## src/rtl/bitstream_bit_server.sv

```systemverilog
// Bitstream bit server: buffers 32-bit big-endian stream words in a 64-bit
// left-aligned shift buffer and serves them as single bits, fixed-length
// fields (up to MAX_FIELD bits) and byte-alignment skips.
module bitstream_bit_server #(
   parameter int MAX_FIELD = 16
) (
   input  logic                 clock,
   input  logic                 reset,
   input  logic [31:0]          Word_Data_I,
   input  logic                 Word_Valid_I,
   output logic                 Word_Ready_O,
   output logic                 Bit_O,
   output logic                 Bit_Valid_O,
   input  logic                 Shift_En_I,
   input  logic                 Field_Req_I,
   input  logic [4:0]           Field_Len_I,
   output logic [MAX_FIELD-1:0] Field_O,
   output logic                 Field_Valid_O,
   input  logic                 Align_Req_I,
   output logic                 Align_Done_O,
   output logic [31:0]          Bits_Consumed_O
);

   // Buffer state: valid bits sit at the top, everything below fill is zero.
   logic [63:0]          r_buffer;
   logic [6:0]           r_fill;
   logic [31:0]          r_consumed;
   logic [MAX_FIELD-1:0] r_field;
   logic                 r_field_valid;
   logic                 r_align_done;

   logic [4:0]           w_len;
   logic [2:0]           w_align_n;
   logic [5:0]           w_field_shamt;
   logic [MAX_FIELD-1:0] w_field_val;
   logic                 w_word_ready;
   logic                 w_accept;
   logic                 w_field_go;
   logic                 w_align_go;
   logic [4:0]           w_consume;
   logic [6:0]           w_fill_after;
   logic [63:0]          w_shifted;
   logic [63:0]          w_placed;
   logic [63:0]          w_buffer_next;
   logic [6:0]           w_fill_next;

   // Field length clamp, alignment distance and right-aligned field value.
   assign w_len         = (Field_Len_I > 5'(MAX_FIELD)) ? 5'(MAX_FIELD) : Field_Len_I;
   assign w_align_n     = 3'd0 - r_consumed[2:0];
   assign w_field_shamt = 6'(MAX_FIELD) - {1'b0, w_len};
   // A zero-length field shifts the whole window out, yielding 0.
   assign w_field_val   = r_buffer[63 -: MAX_FIELD] >> w_field_shamt;

   // Space for a whole word exists only when at most 32 bits are held.
   assign w_word_ready  = (r_fill <= 7'd32);
   assign w_accept      = Word_Valid_I & w_word_ready;

   // Pick one consumer per cycle (align > field > shift) and its bit count.
   always_comb begin
      // NOTE: every combinational output gets a default first so no path
      // leaves it unassigned, which would otherwise infer a latch.
      w_align_go = 1'b0;
      w_field_go = 1'b0;
      w_consume  = 5'd0;
      if (Align_Req_I) begin
         if (r_fill >= {4'd0, w_align_n}) begin
            w_align_go = 1'b1;
            w_consume  = {2'd0, w_align_n};
         end
      end else if (Field_Req_I) begin
         if (r_fill >= {2'd0, w_len}) begin
            w_field_go = 1'b1;
            w_consume  = w_len;
         end
      end else if (Shift_En_I) begin
         if (r_fill != 7'd0) begin
            w_consume = 5'd1;
         end
      end
   end

   // Drop consumed bits, then append an accepted word just below the survivors.
   assign w_fill_after  = r_fill - {2'd0, w_consume};
   assign w_shifted     = r_buffer << w_consume;
   assign w_placed      = {Word_Data_I, 32'd0} >> w_fill_after;
   assign w_buffer_next = w_accept ? (w_shifted | w_placed) : w_shifted;
   assign w_fill_next   = w_accept ? (w_fill_after + 7'd32) : w_fill_after;

   // State register: buffer, fill, consumed count and the result pulses.
   always_ff @(posedge clock) begin
      // NOTE: sequential state uses non-blocking assignments so every register
      // samples this cycle's values regardless of statement order.
      if (reset) begin
         r_buffer      <= '0;
         r_fill        <= '0;
         r_consumed    <= '0;
         r_field       <= '0;
         r_field_valid <= 1'b0;
         r_align_done  <= 1'b0;
      end else begin
         r_buffer      <= w_buffer_next;
         r_fill        <= w_fill_next;
         r_consumed    <= r_consumed + {27'd0, w_consume};
         r_field_valid <= w_field_go;
         r_align_done  <= w_align_go;
         if (w_field_go) begin
            r_field <= w_field_val;
         end
      end
   end

   // Status outputs follow registered fill and are held low during reset.
   assign Word_Ready_O    = ~reset & w_word_ready;
   assign Bit_Valid_O     = ~reset & (r_fill != 7'd0);
   assign Bit_O           = ~reset & (r_fill != 7'd0) & r_buffer[63];
   assign Field_O         = r_field;
   assign Field_Valid_O   = r_field_valid;
   assign Align_Done_O    = r_align_done;
   assign Bits_Consumed_O = r_consumed;

endmodule

```

## config.mk

```make
export PLATFORM = ihp-sg13g2
export DESIGN_NAME = bitstream_bit_server
export DESIGN_NICKNAME = d
export VERILOG_FILES = /design/src/rtl/bitstream_bit_server.sv
export SDC_FILE = /design/constraint.sdc
export NUM_CORES = 1
export LEC_CHECK = 0
export BUFFER_PORTS_ARGS = -buffer_cell sg13g2_buf_2
export CAP_MARGIN = 20
export CORE_MARGIN = 20
export CORE_UTILIZATION = 47
export DETAILED_ROUTE_END_ITERATION = 10
export PLACE_DENSITY = 0.63
export SKIP_LAST_GASP = 1
export SLEW_MARGIN = 15
export SYNTH_ARGS = -nofsm -noshare
export SYNTH_HDL_FRONTEND = slang
export SYNTH_SLANG_ARGS = --single-unit
```

## constraint.sdc

```tcl
create_clock -name clock -period 3.64 [get_ports clock]
set_clock_uncertainty 0.15 [all_clocks]
set_input_delay 0.182 -clock clock [delete_from_list [all_inputs] [get_ports clock]]
set_output_delay 0.182 -clock clock [all_outputs]
set_load 0.005 [all_outputs]
```

==> flow_metrics.py, run 1 <==
metrics = {
    "run_status": {
        "outcome": "finished with violations",
        "violations": "fanout limit",
    },
    "global_routing": {
        "groute.usage.overall": 0.109,
        "grt_overflow_total": 0,
        "grt_antenna_before_repair": 0,
        "largest_net_degree_at_the_start_of_global_routing": 17,
        "grt_pass1_vias": 12100,
        "grt_first_pass_wirelength_um": 86000,
    },
    "placed_design": {
        "dp.final_hpwl_um": 45300,
        "port-buffer-count": 95,
        "final_weighted_congestion_in_routability_driven_placement": 0.559,
        "post-place-ws_ns": 0.299,
    },
    "hold_path": {
        "min-delay-path-class": "in2reg",
    },
    "sta": {
        "hold_violations": 0,
        "maximum_frequency_from_static_timing_analysis_ghz": 0.294,
        "layout_min_cycle_time_ns": 3.40,
        "setup_viol": 0,
        "max_slew.worst_pin.slew_ns": 0.515,
        "timing.slew.headroom": 0.795,
        "slew_viol_final": 0,
        "tns_ns": 0,
        "grt_setup_unrepaired": "false",
        "setup_slack_ns": 0.241,
        "layout_worst_path_cycle_share": 0.934,
        "drv_fanout": 1,
    },
    "setup_path": {
        "worstPathMaxFanout": 8,
        "critical_path.max_stage_delay_ns": 0.39,
        "worst-endpoint-arrival_ns": 3.49,
        "worst_path_dominant_cell_family": "compound AO/OA/AOI/OAI gates",
        "crit_path_frequent_cell": "sg13g2_a221oi_1",
        "cp.required_ns": 3.73,
        "critPathLaunchType": "flip-flop",
        "worst-setup-path-type": "reg2reg",
        "critical_path.endpoint_type": "flip-flop",
        "critPathSlowestCell": "sg13g2_a221oi_1",
        "cp_cell_sequence": "a21o_1, a221oi_1, o21ai_1, a221oi_1, buf_2, buf_2, buf_1, mux4_1, mux2_1, mux2_1, a22oi_1, a21oi_1, a221oi_1, inv_1",
        "critical_path.n_buffers_inverters": 4,
    },
    "final_layout": {
        "synthToLayoutAreaGrowth_pct": 11.2,
        "number_of_antenna_repair_diodes": 0,
        "final_net_count": 1730,
        "final_layout_size_suffix_gt1_frac": 0.0963,
    },
    "die": {
        "core_region_area_mm2": 0.0473,
        "chipHeight_um": 260,
        "io_pins": 96,
        "std_cell_rows": 57,
        "design.die.area_mm2": 0.0674,
        "tap-cell-count": 0,
        "initial_core_util": 0.480,
        "die-width_um": 260,
    },
    "route": {
        "drt-vias-per-instance": 6.93,
        "ant_nets": 0,
        "num_vias": 11700,
        "drt-total-wl_um": 56800,
        "routedWlPerCell_um": 33.6,
        "firstDrtPassIters": 5,
        "drt_drc_violations_left": 0,
        "drt-initial-drc-count": 794,
    },
    "synth": {
        "synthMostInstantiatedCell": "sg13g2_mux2_1",
        "syn-mean-instance-area_um2": 15.7,
        "syn-instance-count": 1448,
        "synth.top_cells.by_area": "sg13g2_dfrbpq_1, sg13g2_mux2_1, sg13g2_mux4_1",
        "yosys_register_bits": 121,
        "netlist-cell-type-count": 39,
        "synthTopCellsByCount": "sg13g2_mux2_1, sg13g2_nor2_1, sg13g2_dfrbpq_1",
        "syn_area_mm2": 0.0227,
        "yosys_most_used_dff": "sg13g2_dfrbpq_1",
        "synth-warning-count": 1,
        "yosys.area.top_type_share": 0.261,
        "ys_seq_area_frac": 0.261,
        "synthDominantAreaCellType": "sg13g2_dfrbpq_1",
    },
    "clock_network": {
        "cts-htree-levels": 5,
        "holdBufCountCts": 2,
        "cts_tree": "done",
        "insertion_delay_ns": 0.38,
        "post_cts.resized_instances": 0,
        "clock_tree.buffer_depth": 3,
        "clkTransAtPathRegs_ns": 0.03,
        "cts-root-buf": "sg13g2_buf_8",
        "cts_made_buffers": 49,
        "cts_post_setup_buffers_inserted": 0,
        "clkSinkCount": 121,
    },
    "pwr": {
        "p_per_area_mw_per_mm2": 420,
        "power_leakage_nw": 1510,
        "vdd_ir_drop_max_mv": 9.24,
    },
    "job": {
        "maxCapViolations": 0,
    },
}
through the flow:
| step | cell area (µm²) | instances | hold WS, ns | power (mW) | utilization |
|---|---|---|---|---|---|
| CTS | 25200 | 1692 | 0.00532 | 10.5 | 0.533 |
| global route | 25200 | 1692 | 0.0349 | 11.1 | 0.533 |
| detailed placement | 23600 | 1634 | 0.140 | 8.54 | 0.500 |
| global placement | 23600 | 1634 | 0.135 | 8.50 | 0.500 |
| finish | 25200 | 1692 | 0.0350 | 10.6 | 0.533 |
| floorplan | 23600 | 1568 | 0.131 | 7.38 | - |
per-layer routing:
metal	vias up	wire, µm	GRT usage
Metal1	5749	-	-
Metal2	5494	26700	0.257
Metal3	468	26500	0.183
Metal4	19	3410	0.00326
Metal5	-	159	0.000303
cells by family (layout without fill, tap and decap cells):
family,Yosys count,after routing,synth area share
and+or+nand+nor,482,482,0.181
muxes,313,313,0.315
buffers and inverters,244,368,0.100
other,1,121,0.000320
xor gates and xnor gates,41,41,0.0262
DFF,121,121,0.261
AOI/OAI and AO/OA,246,246,0.116
power by group:
| part | internal, mW | switching (mW) |
|---|---|---|
| Sequential | 2.24 | 0.211 |
| Combinational | 2.90 | 3.34 |
| Clock | 1.31 | 0.584 |
| Total | 6.45 | 4.14 |
final cells by class:
type / instances / area, µm²
Sequential cell: 121 / 5930
Multi-Input combinational cell: 1082 / 14500
Inverter: 51 / 283
Timing Repair Buffer: 261 / 2110
Fill cell: 2695 / 22100
Clock inverter: 7 / 38.1
Tie cell: 121 / 878
Clock buffer: 49 / 1500
tightest hold or removal path: cells and delay by family:
| family | cells | cell delay [ns] |
|---|---|---|
| and+or+nand+nor | 2 | 0.21 |
| buffers and inverters | 1 | 0.07 |
| AOI/OAI and AO/OA | 1 | 0.06 |
worst paths after layout:
check	start	to	slack, ns	depth (start not counted)
setup / recovery	Bits_Consumed_O[1]$_SDFF_PP0_	r_buffer[30]$_SDFF_PP0_	0.24	14
hold / removal	Word_Valid_I	r_fill[5]$_SDFF_PP0_	0.04	4
setup reg to reg	Bits_Consumed_O[1]$_SDFF_PP0_	r_buffer[30]$_SDFF_PP0_	0.24	14
hold reg to reg	Field_O[12]$_SDFFE_PP0P_	Field_O[12]$_SDFFE_PP0P_	0.15	2
registers in the layout (all words and copies together) (netlist names):
register,flops
r_buffer,64
Bits_Consumed_O,32
Field_O,16
r_fill,7
Align_Done_O,1
Field_Valid_O,1
placed cells by master (no fill, tap or decap), types with 19 or more instances in the layout:
cell             synthesis  layout
sg13g2_a22oi_1          56      56
sg13g2_nand2_1         104     104
sg13g2_buf_8            14      33
sg13g2_and2_1           31      31
sg13g2_nand4_1          19      19
sg13g2_dfrbpq_1        121     121
sg13g2_a21oi_1          67      67
sg13g2_nor3_1           42      42
sg13g2_buf_1           107     155
sg13g2_nand2b_1         20      20
sg13g2_o21ai_1          62      62
sg13g2_nand3_1          64      64
sg13g2_xnor2_1          35      35
sg13g2_buf_2            41     103
sg13g2_inv_1            50      57
sg13g2_tiehi             1     121
sg13g2_a221oi_1         45      45
sg13g2_mux2_1          238     238
sg13g2_mux4_1           73      73
sg13g2_nor2_1          138     138
Note: power is estimated with default switching activity, not from simulation.
==> inputs of run 2 (changes only) <==
clock period = 4.1 ns   (was 3.64 ns; I/O delays follow)
==> run 2 against run 1 <==
  * The flow still finishes with violations (fanout limit)
  * Final cell count is 0.65% lower
  * Non-clock buffer count is 11 lower
  * Fmax is 10% lower
  * Critical path depth is 2 higher
  * Die area stayed put
  * Combinational power is 11% lower
  * Design area is 0.40% lower
  * Count of clock-buffer cells in the layout stayed put
  * Worst hold slack better by 0.051 ns
==> flow_metrics.py, run 2 (synthesis results as in run 1) <==
metrics = {
    "run_status": {
        "outcome": "finished with violations",
        "violations": "fanout limit",
    },
    "placed_design": {
        "port-buffer-count": 95,
        "dp.final_hpwl_um": 46700,
        "placedCellCount": 1623,
        "post-place-ws_ns": 0.445,
        "final_weighted_congestion_in_routability_driven_placement": 0.565,
    },
    "setup_path": {
        "cp_cell_sequence": "or2_1, nor4_1, o21ai_1, buf_1, a22oi_1, buf_1, buf_1, a21o_1, nand3_1, nand2_1, buf_1, buf_1, mux4_1, mux2_1, a22oi_1, o21ai_1",
        "endpoint": "r_buffer[32]$_SDFF_PP0_",
        "r2r_start": "r_fill[5]$_SDFF_PP0_",
        "critical_path.endpoint_type": "flip-flop",
        "critPathLaunchType": "flip-flop",
        "timing.reg2reg.setup_slack_ns": 0.32,
        "crit_path_frequent_cell": "sg13g2_buf_1",
        "r2r.worst_path.cells": 16,
        "crit-reg2reg-capture": "r_buffer[32]$_SDFF_PP0_",
        "critical_path.n_buffers_inverters": 5,
        "critPathSlowestCell": "sg13g2_a22oi_1",
        "worst-setup-path-type": "reg2reg",
        "cp.required_ns": 4.17,
        "worst_path_dominant_cell_family": "buffers and inverters",
        "cp.depth": 16,
        "worstPathMaxFanout": 8,
        "timing.critical_path.from": "r_fill[5]$_SDFF_PP0_",
        "worst-endpoint-arrival_ns": 3.85,
        "critical_path.max_stage_delay_ns": 0.28,
    },
    "route": {
        "firstDrtPassIters": 5,
        "drt-vias-per-instance": 7.06,
        "routedWlPerCell_um": 34.4,
        "drt-initial-drc-count": 1066,
        "drt-total-wl_um": 57800,
        "ant_nets": 0,
        "num_vias": 11900,
        "drt_drc_violations_left": 0,
    },
    "final_layout": {
        "final_layout_size_suffix_gt1_frac": 0.0916,
        "layout_commonest_cell": "sg13g2_mux2_1",
        "fillerInstances": 2700,
        "largest_reg_flops": 64,
        "layout_common_cells": "sg13g2_mux2_1, sg13g2_buf_1, sg13g2_nor2_1, sg13g2_dfrbpq_1, sg13g2_tiehi",
        "number_of_antenna_repair_diodes": 0,
        "synthToLayoutAreaGrowth_pct": 10.7,
        "regMostFlops": "r_buffer",
        "final_net_count": 1719,
        "final_cell_count_no_fill": 1681,
    },
    "hold_path": {
        "min-delay-path-class": "in2reg",
        "holdPathStages": 4,
    },
    "sta": {
        "maximum_frequency_from_static_timing_analysis_ghz": 0.265,
        "layout_worst_path_cycle_share": 0.921,
        "hold_violations": 0,
        "max_slew.worst_pin.slew_ns": 0.742,
        "grt_setup_unrepaired": "false",
        "timing.slew.headroom": 0.704,
        "slew_viol_final": 0,
        "setup_viol": 0,
        "drv_fanout": 1,
        "setup_slack_ns": 0.322,
        "tns_ns": 0,
        "layout_min_cycle_time_ns": 3.78,
    },
    "die": {
        "std_cell_rows": 57,
        "io_pins": 96,
        "die-width_um": 260,
        "design.die.area_mm2": 0.0674,
        "chipHeight_um": 260,
        "core_region_area_mm2": 0.0473,
        "initial_core_util": 0.480,
        "tap-cell-count": 0,
    },
    "clock_network": {
        "clock_tree.buffer_depth": 3,
        "cts_made_buffers": 49,
        "cts-htree-levels": 5,
        "clkTransAtPathRegs_ns": 0.03,
        "cts-root-buf": "sg13g2_buf_8",
        "insertion_delay_ns": 0.37,
        "cts_post_setup_buffers_inserted": 0,
        "holdBufCountCts": 2,
        "clkSinkCount": 121,
        "post_cts.resized_instances": 0,
        "cts_tree": "done",
    },
    "global_routing": {
        "groute.usage.overall": 0.111,
        "grt_antenna_before_repair": 0,
        "grt_pass1_vias": 12000,
        "grt_first_pass_wirelength_um": 87000,
        "grt_overflow_total": 0,
        "largest_net_degree_at_the_start_of_global_routing": 17,
    },
    "pwr": {
        "power_leakage_nw": 1520,
        "vdd_ir_drop_max_mv": 5.62,
        "p_per_area_mw_per_mm2": 375,
    },
    "job": {
        "maxCapViolations": 0,
    },
}
[run 2: worst min-delay path by stage]
stage	startpoint	end	slack, ns
after global placement	Field_O[12]$_SDFFE_PP0P_	Field_O[12]$_SDFFE_PP0P_	0.13
after floorplan	Field_O[12]$_SDFFE_PP0P_	Field_O[12]$_SDFFE_PP0P_	0.13
after CTS	Word_Valid_I	r_fill[5]$_SDFF_PP0_	0.07
final	Word_Valid_I	r_fill[5]$_SDFF_PP0_	0.09
after detailed placement	Field_O[13]$_SDFFE_PP0P_	Field_O[13]$_SDFFE_PP0P_	0.14
after global routing	Word_Valid_I	r_fill[5]$_SDFF_PP0_	0.09
[run 2: worst register-to-register path, delay by kind of cell (launching register included)]
kind | cells | stage delay (ns)
buffers and inverters | 5 | 1.20
AO/OA/AOI/OAI | 5 | 0.88
AND/OR/NAND/NOR | 4 | 0.68
multiplexers | 2 | 0.49
flip-flops | 1 | 0.25
[run 2: metrics by stage]
step / util / total power, mW / hold slack, ns / area, µm²
final: 0.531 / 9.42 / 0.0858 / 25100
after global routing: 0.531 / 9.85 / 0.0934 / 25100
after CTS: 0.531 / 9.30 / 0.0659 / 25100
after detailed placement: 0.498 / 7.60 / 0.142 / 23500
after global placement: 0.498 / 7.56 / 0.134 / 23500
after floorplan: - / 6.55 / 0.131 / 23600
[run 2: cell type report]
type	instances	area (µm²)	share of cell area
Clock buffer	49	1500	0.0599
Clock inverter	7	38.1	0.00152
Inverter	51	283	0.0113
Multi-Input combinational cell	1082	14500	0.576
Sequential cell	121	5930	0.236
Tie cell	121	878	0.0350
Timing Repair Buffer	250	2000	0.0799
[run 2: where the power goes]
group / total, mW / switching, mW / internal, mW
sequential: 2.18 / 0.184 / 1.99
combinational: 5.57 / 3.02 / 2.55
clock: 1.67 / 0.512 / 1.16
total: 9.42 / 3.72 / 5.70
[run 2: layer usage]
layer,track usage,vias up,wire [µm]
Metal1,-,5715,-
Metal5,0,-,142
Metal2,0.260,5584,27000
Metal3,0.185,539,26900
Metal4,0.00606,25,3850
==> inputs of run 3 (changes only) <==
--- a/config.mk
+++ b/config.mk
@@ -8,8 +8,10 @@
 export BUFFER_PORTS_ARGS = -buffer_cell sg13g2_buf_2
 export CAP_MARGIN = 20
+export CELL_PAD_IN_SITES_DETAIL_PLACEMENT = 1
+export CELL_PAD_IN_SITES_GLOBAL_PLACEMENT = 1
 export CORE_MARGIN = 20
 export CORE_UTILIZATION = 47
 export DETAILED_ROUTE_END_ITERATION = 10
-export PLACE_DENSITY = 0.63
+export PLACE_DENSITY = 0.76
 export SKIP_LAST_GASP = 1
 export SLEW_MARGIN = 15
==> constraint.sdc (replaced) <==
create_clock -name clock -period 4.1 [get_ports clock]
set_clock_uncertainty 0.15 [all_clocks]
set_input_delay 0.82 -clock clock [delete_from_list [all_inputs] [get_ports clock]]
set_output_delay 0.82 -clock clock [all_outputs]
set_load 0.005 [all_outputs]
==> run 3 against run 2 <==
  * The run still ends with fanout limit unresolved
  * Non-clock buffer count grew 12
  * Setup slack gained 0.042 ns
  * Flip-flop and latch count is the same
  * Routed wire length grew 7.2%
==> flow_metrics.py, run 3 (synthesis results as in run 1) <==
metrics = {
    "sta": {
        "tns_ns": 0,
        "max_slew.worst_pin.slew_ns": 0.504,
        "fin_hold_ws_ns": 0.148,
        "setup_viol": 0,
        "layout_worst_path_cycle_share": 0.911,
        "drv_fanout": 1,
        "grt_setup_unrepaired": "false",
        "hold_violations": 0,
        "slew_viol_final": 0,
        "layout_min_cycle_time_ns": 3.74,
        "maximum_frequency_from_static_timing_analysis_ghz": 0.268,
        "timing.slew.headroom": 0.799,
    },
    "global_routing": {
        "grt_overflow_total": 0,
        "largest_net_degree_at_the_start_of_global_routing": 17,
        "grt_first_pass_wirelength_um": 92700,
        "groute.usage.overall": 0.118,
        "grt_antenna_before_repair": 0,
        "grt_pass1_vias": 12300,
    },
    "final_layout": {
        "fillerInstances": 3202,
        "layout_commonest_cell": "sg13g2_mux2_1",
        "synthToLayoutAreaGrowth_pct": 11.6,
        "final_net_count": 1731,
        "regMostFlops": "r_buffer",
        "number_of_antenna_repair_diodes": 0,
        "largest_reg_flops": 64,
        "layout_common_cells": "sg13g2_mux2_1, sg13g2_buf_1, sg13g2_nor2_1, sg13g2_dfrbpq_1, sg13g2_tiehi",
        "final_layout_size_suffix_gt1_frac": 0.102,
    },
    "placed_design": {
        "dp.final_hpwl_um": 50200,
        "port-buffer-count": 95,
        "final_weighted_congestion_in_routability_driven_placement": 0.546,
    },
    "setup_path": {
        "cp_cell_sequence": "buf_2, or2_1, nor4_1, o21ai_1, a22oi_1, buf_1, buf_2, buf_1, buf_1, buf_1, mux2_1, mux2_1, mux2_1, a22oi_1, nor2_1, o21ai_1, nand4_1",
        "timing.critical_path.from": "Field_Len_I[4]",
        "critical_path.endpoint_type": "flip-flop",
        "timing.reg2reg.setup_slack_ns": 0.50,
        "r2r_start": "Bits_Consumed_O[0]$_SDFF_PP0_",
        "cp.depth": 17,
        "critical_path.max_stage_delay_ns": 0.28,
        "worst-endpoint-arrival_ns": 3.74,
        "critPathSlowestCell": "sg13g2_nand4_1",
        "worstPathMaxFanout": 8,
        "crit-reg2reg-capture": "r_buffer[26]$_SDFF_PP0_",
        "critPathLaunchType": "input pin",
        "cp.required_ns": 4.11,
        "crit_path_frequent_cell": "sg13g2_buf_1",
        "worst_path_dominant_cell_family": "buffers and inverters",
        "r2r.worst_path.cells": 17,
        "worst-setup-path-type": "in2reg",
        "critical_path.n_buffers_inverters": 6,
        "endpoint": "r_buffer[26]$_SDFF_PP0_",
    },
    "route": {
        "drt-vias-per-instance": 7.16,
        "drt-initial-drc-count": 985,
        "firstDrtPassIters": 5,
        "detailroute.wirelength.metal4_um": 4040,
        "drt_drc_violations_left": 0,
        "wirelength_metal2_um": 31200,
        "routedWlPerCell_um": 36.6,
        "routed_length_on_metal3_um": 26600,
        "drt-total-wl_um": 62000,
        "ant_nets": 0,
        "num_vias": 12100,
        "top_signal_layer_used": "Metal5",
    },
    "run_status": {
        "violations": "fanout limit",
        "outcome": "finished with violations",
    },
    "die": {
        "design.die.area_mm2": 0.0674,
        "core_region_area_mm2": 0.0473,
        "chipHeight_um": 260,
        "std_cell_rows": 57,
        "io_pins": 96,
        "die-width_um": 260,
        "tap-cell-count": 0,
        "initial_core_util": 0.480,
    },
    "clock_network": {
        "cts_tree": "done",
        "clkSinkCount": 121,
        "cts_made_buffers": 49,
        "clkTransAtPathRegs_ns": 0.03,
        "post_cts.resized_instances": 0,
        "cts_post_setup_buffers_inserted": 0,
        "clock_tree.buffer_depth": 3,
        "cts-root-buf": "sg13g2_buf_8",
        "insertion_delay_ns": 0.37,
        "holdBufCountCts": 0,
        "cts-htree-levels": 5,
    },
    "pwr": {
        "vdd_ir_drop_max_mv": 5.92,
        "power_leakage_nw": 1350,
        "power.share.sequential": 0.226,
        "net-switching-power_mw": 3.85,
        "power_switching_share": 0.398,
        "p_per_area_mw_per_mm2": 382,
        "power.share.combinational": 0.601,
        "p_int_mw": 5.82,
        "power_frac_clock": 0.173,
    },
    "hold_path": {
        "min-delay-path-class": "reg2reg",
    },
    "job": {
        "maxCapViolations": 0,
    },
}
[run 3: changes by cell type in the layout (fill, tap and decap cells not counted), sizes merged]
cell,previous run,this run
buf,297,311
dlygate4sd3,2,0
[run 3: worst min-delay path by stage]
stage / from / end / slack (ns) / cells after the start
2_1_floorplan: Field_O[12]$_SDFFE_PP0P_ / Field_O[12]$_SDFFE_PP0P_ / 0.13 / 2
3_5_place_dp: Field_O[14]$_SDFFE_PP0P_ / Field_O[14]$_SDFFE_PP0P_ / 0.14 / 2
3_3_place_gp: Field_O[12]$_SDFFE_PP0P_ / Field_O[12]$_SDFFE_PP0P_ / 0.14 / 2
4_1_cts: Field_O[14]$_SDFFE_PP0P_ / Field_O[14]$_SDFFE_PP0P_ / 0.15 / 2
5_1_grt: Field_O[14]$_SDFFE_PP0P_ / Field_O[14]$_SDFFE_PP0P_ / 0.16 / 2
6_report: Field_O[14]$_SDFFE_PP0P_ / Field_O[14]$_SDFFE_PP0P_ / 0.15 / 2
[run 3: metrics by stage]
stage | worst slack, ns | instances | area, µm² | utilization | power, mW
after floorplan | 1.03 | 1568 | 23600 | - | 6.55
after global placement | 0.223 | 1637 | 23800 | 0.503 | 7.73
after detailed placement | 0.0897 | 1637 | 23800 | 0.503 | 7.84
after CTS | 0.459 | 1693 | 25300 | 0.535 | 9.55
after global routing | 0.229 | 1693 | 25300 | 0.535 | 10.1
final | 0.365 | 1693 | 25300 | 0.535 | 9.67
[run 3: metal layers]
layer,global-route usage,vias up
Metal5,0,-
Metal4,0.00453,17
Metal3,0.179,523
Metal2,0.303,5831
Metal1,-,5745
[run 3: layout make-up]
cell class                 count  area [µm²]  area share
clock buffer                  49        1500      0.0594
clock inverter                 7        38.1     0.00151
inverter                      51         283      0.0112
multi-input combinational   1082       14500       0.572
sequential                   121        5930       0.234
tie                          121         878      0.0347
timing repair buffer         262        2200      0.0870
[run 3: worst register-to-register path, stage delays in order (launching register included)]
cell and delay [ns]:
sg13g2_dfrbpq_1 0.21, sg13g2_buf_1 0.17, sg13g2_nor2_1 0.06, sg13g2_a221oi_1 0.20
sg13g2_o21ai_1 0.22, sg13g2_a22oi_1 0.16, sg13g2_buf_1 0.19, sg13g2_buf_2 0.18
sg13g2_buf_1 0.23, sg13g2_buf_1 0.21, sg13g2_buf_1 0.23, sg13g2_mux2_1 0.23
sg13g2_mux2_1 0.18, sg13g2_mux2_1 0.14, sg13g2_a22oi_1 0.15, sg13g2_nor2_1 0.06
sg13g2_o21ai_1 0.13, sg13g2_nand4_1 0.28
[run 3: power groups by stage]
| stage | sequential (mW) | clock (mW) | combinational [mW] |
|---|---|---|---|
| CTS | 2.19 | 1.68 | 5.68 |
| global placement | 2.19 | 0 | 5.54 |
| floorplan | 2.08 | 0 | 4.47 |
| detailed placement | 2.20 | 0 | 5.64 |
| finish | 2.19 | 1.67 | 5.82 |
| global route | 2.22 | 1.75 | 6.12 |
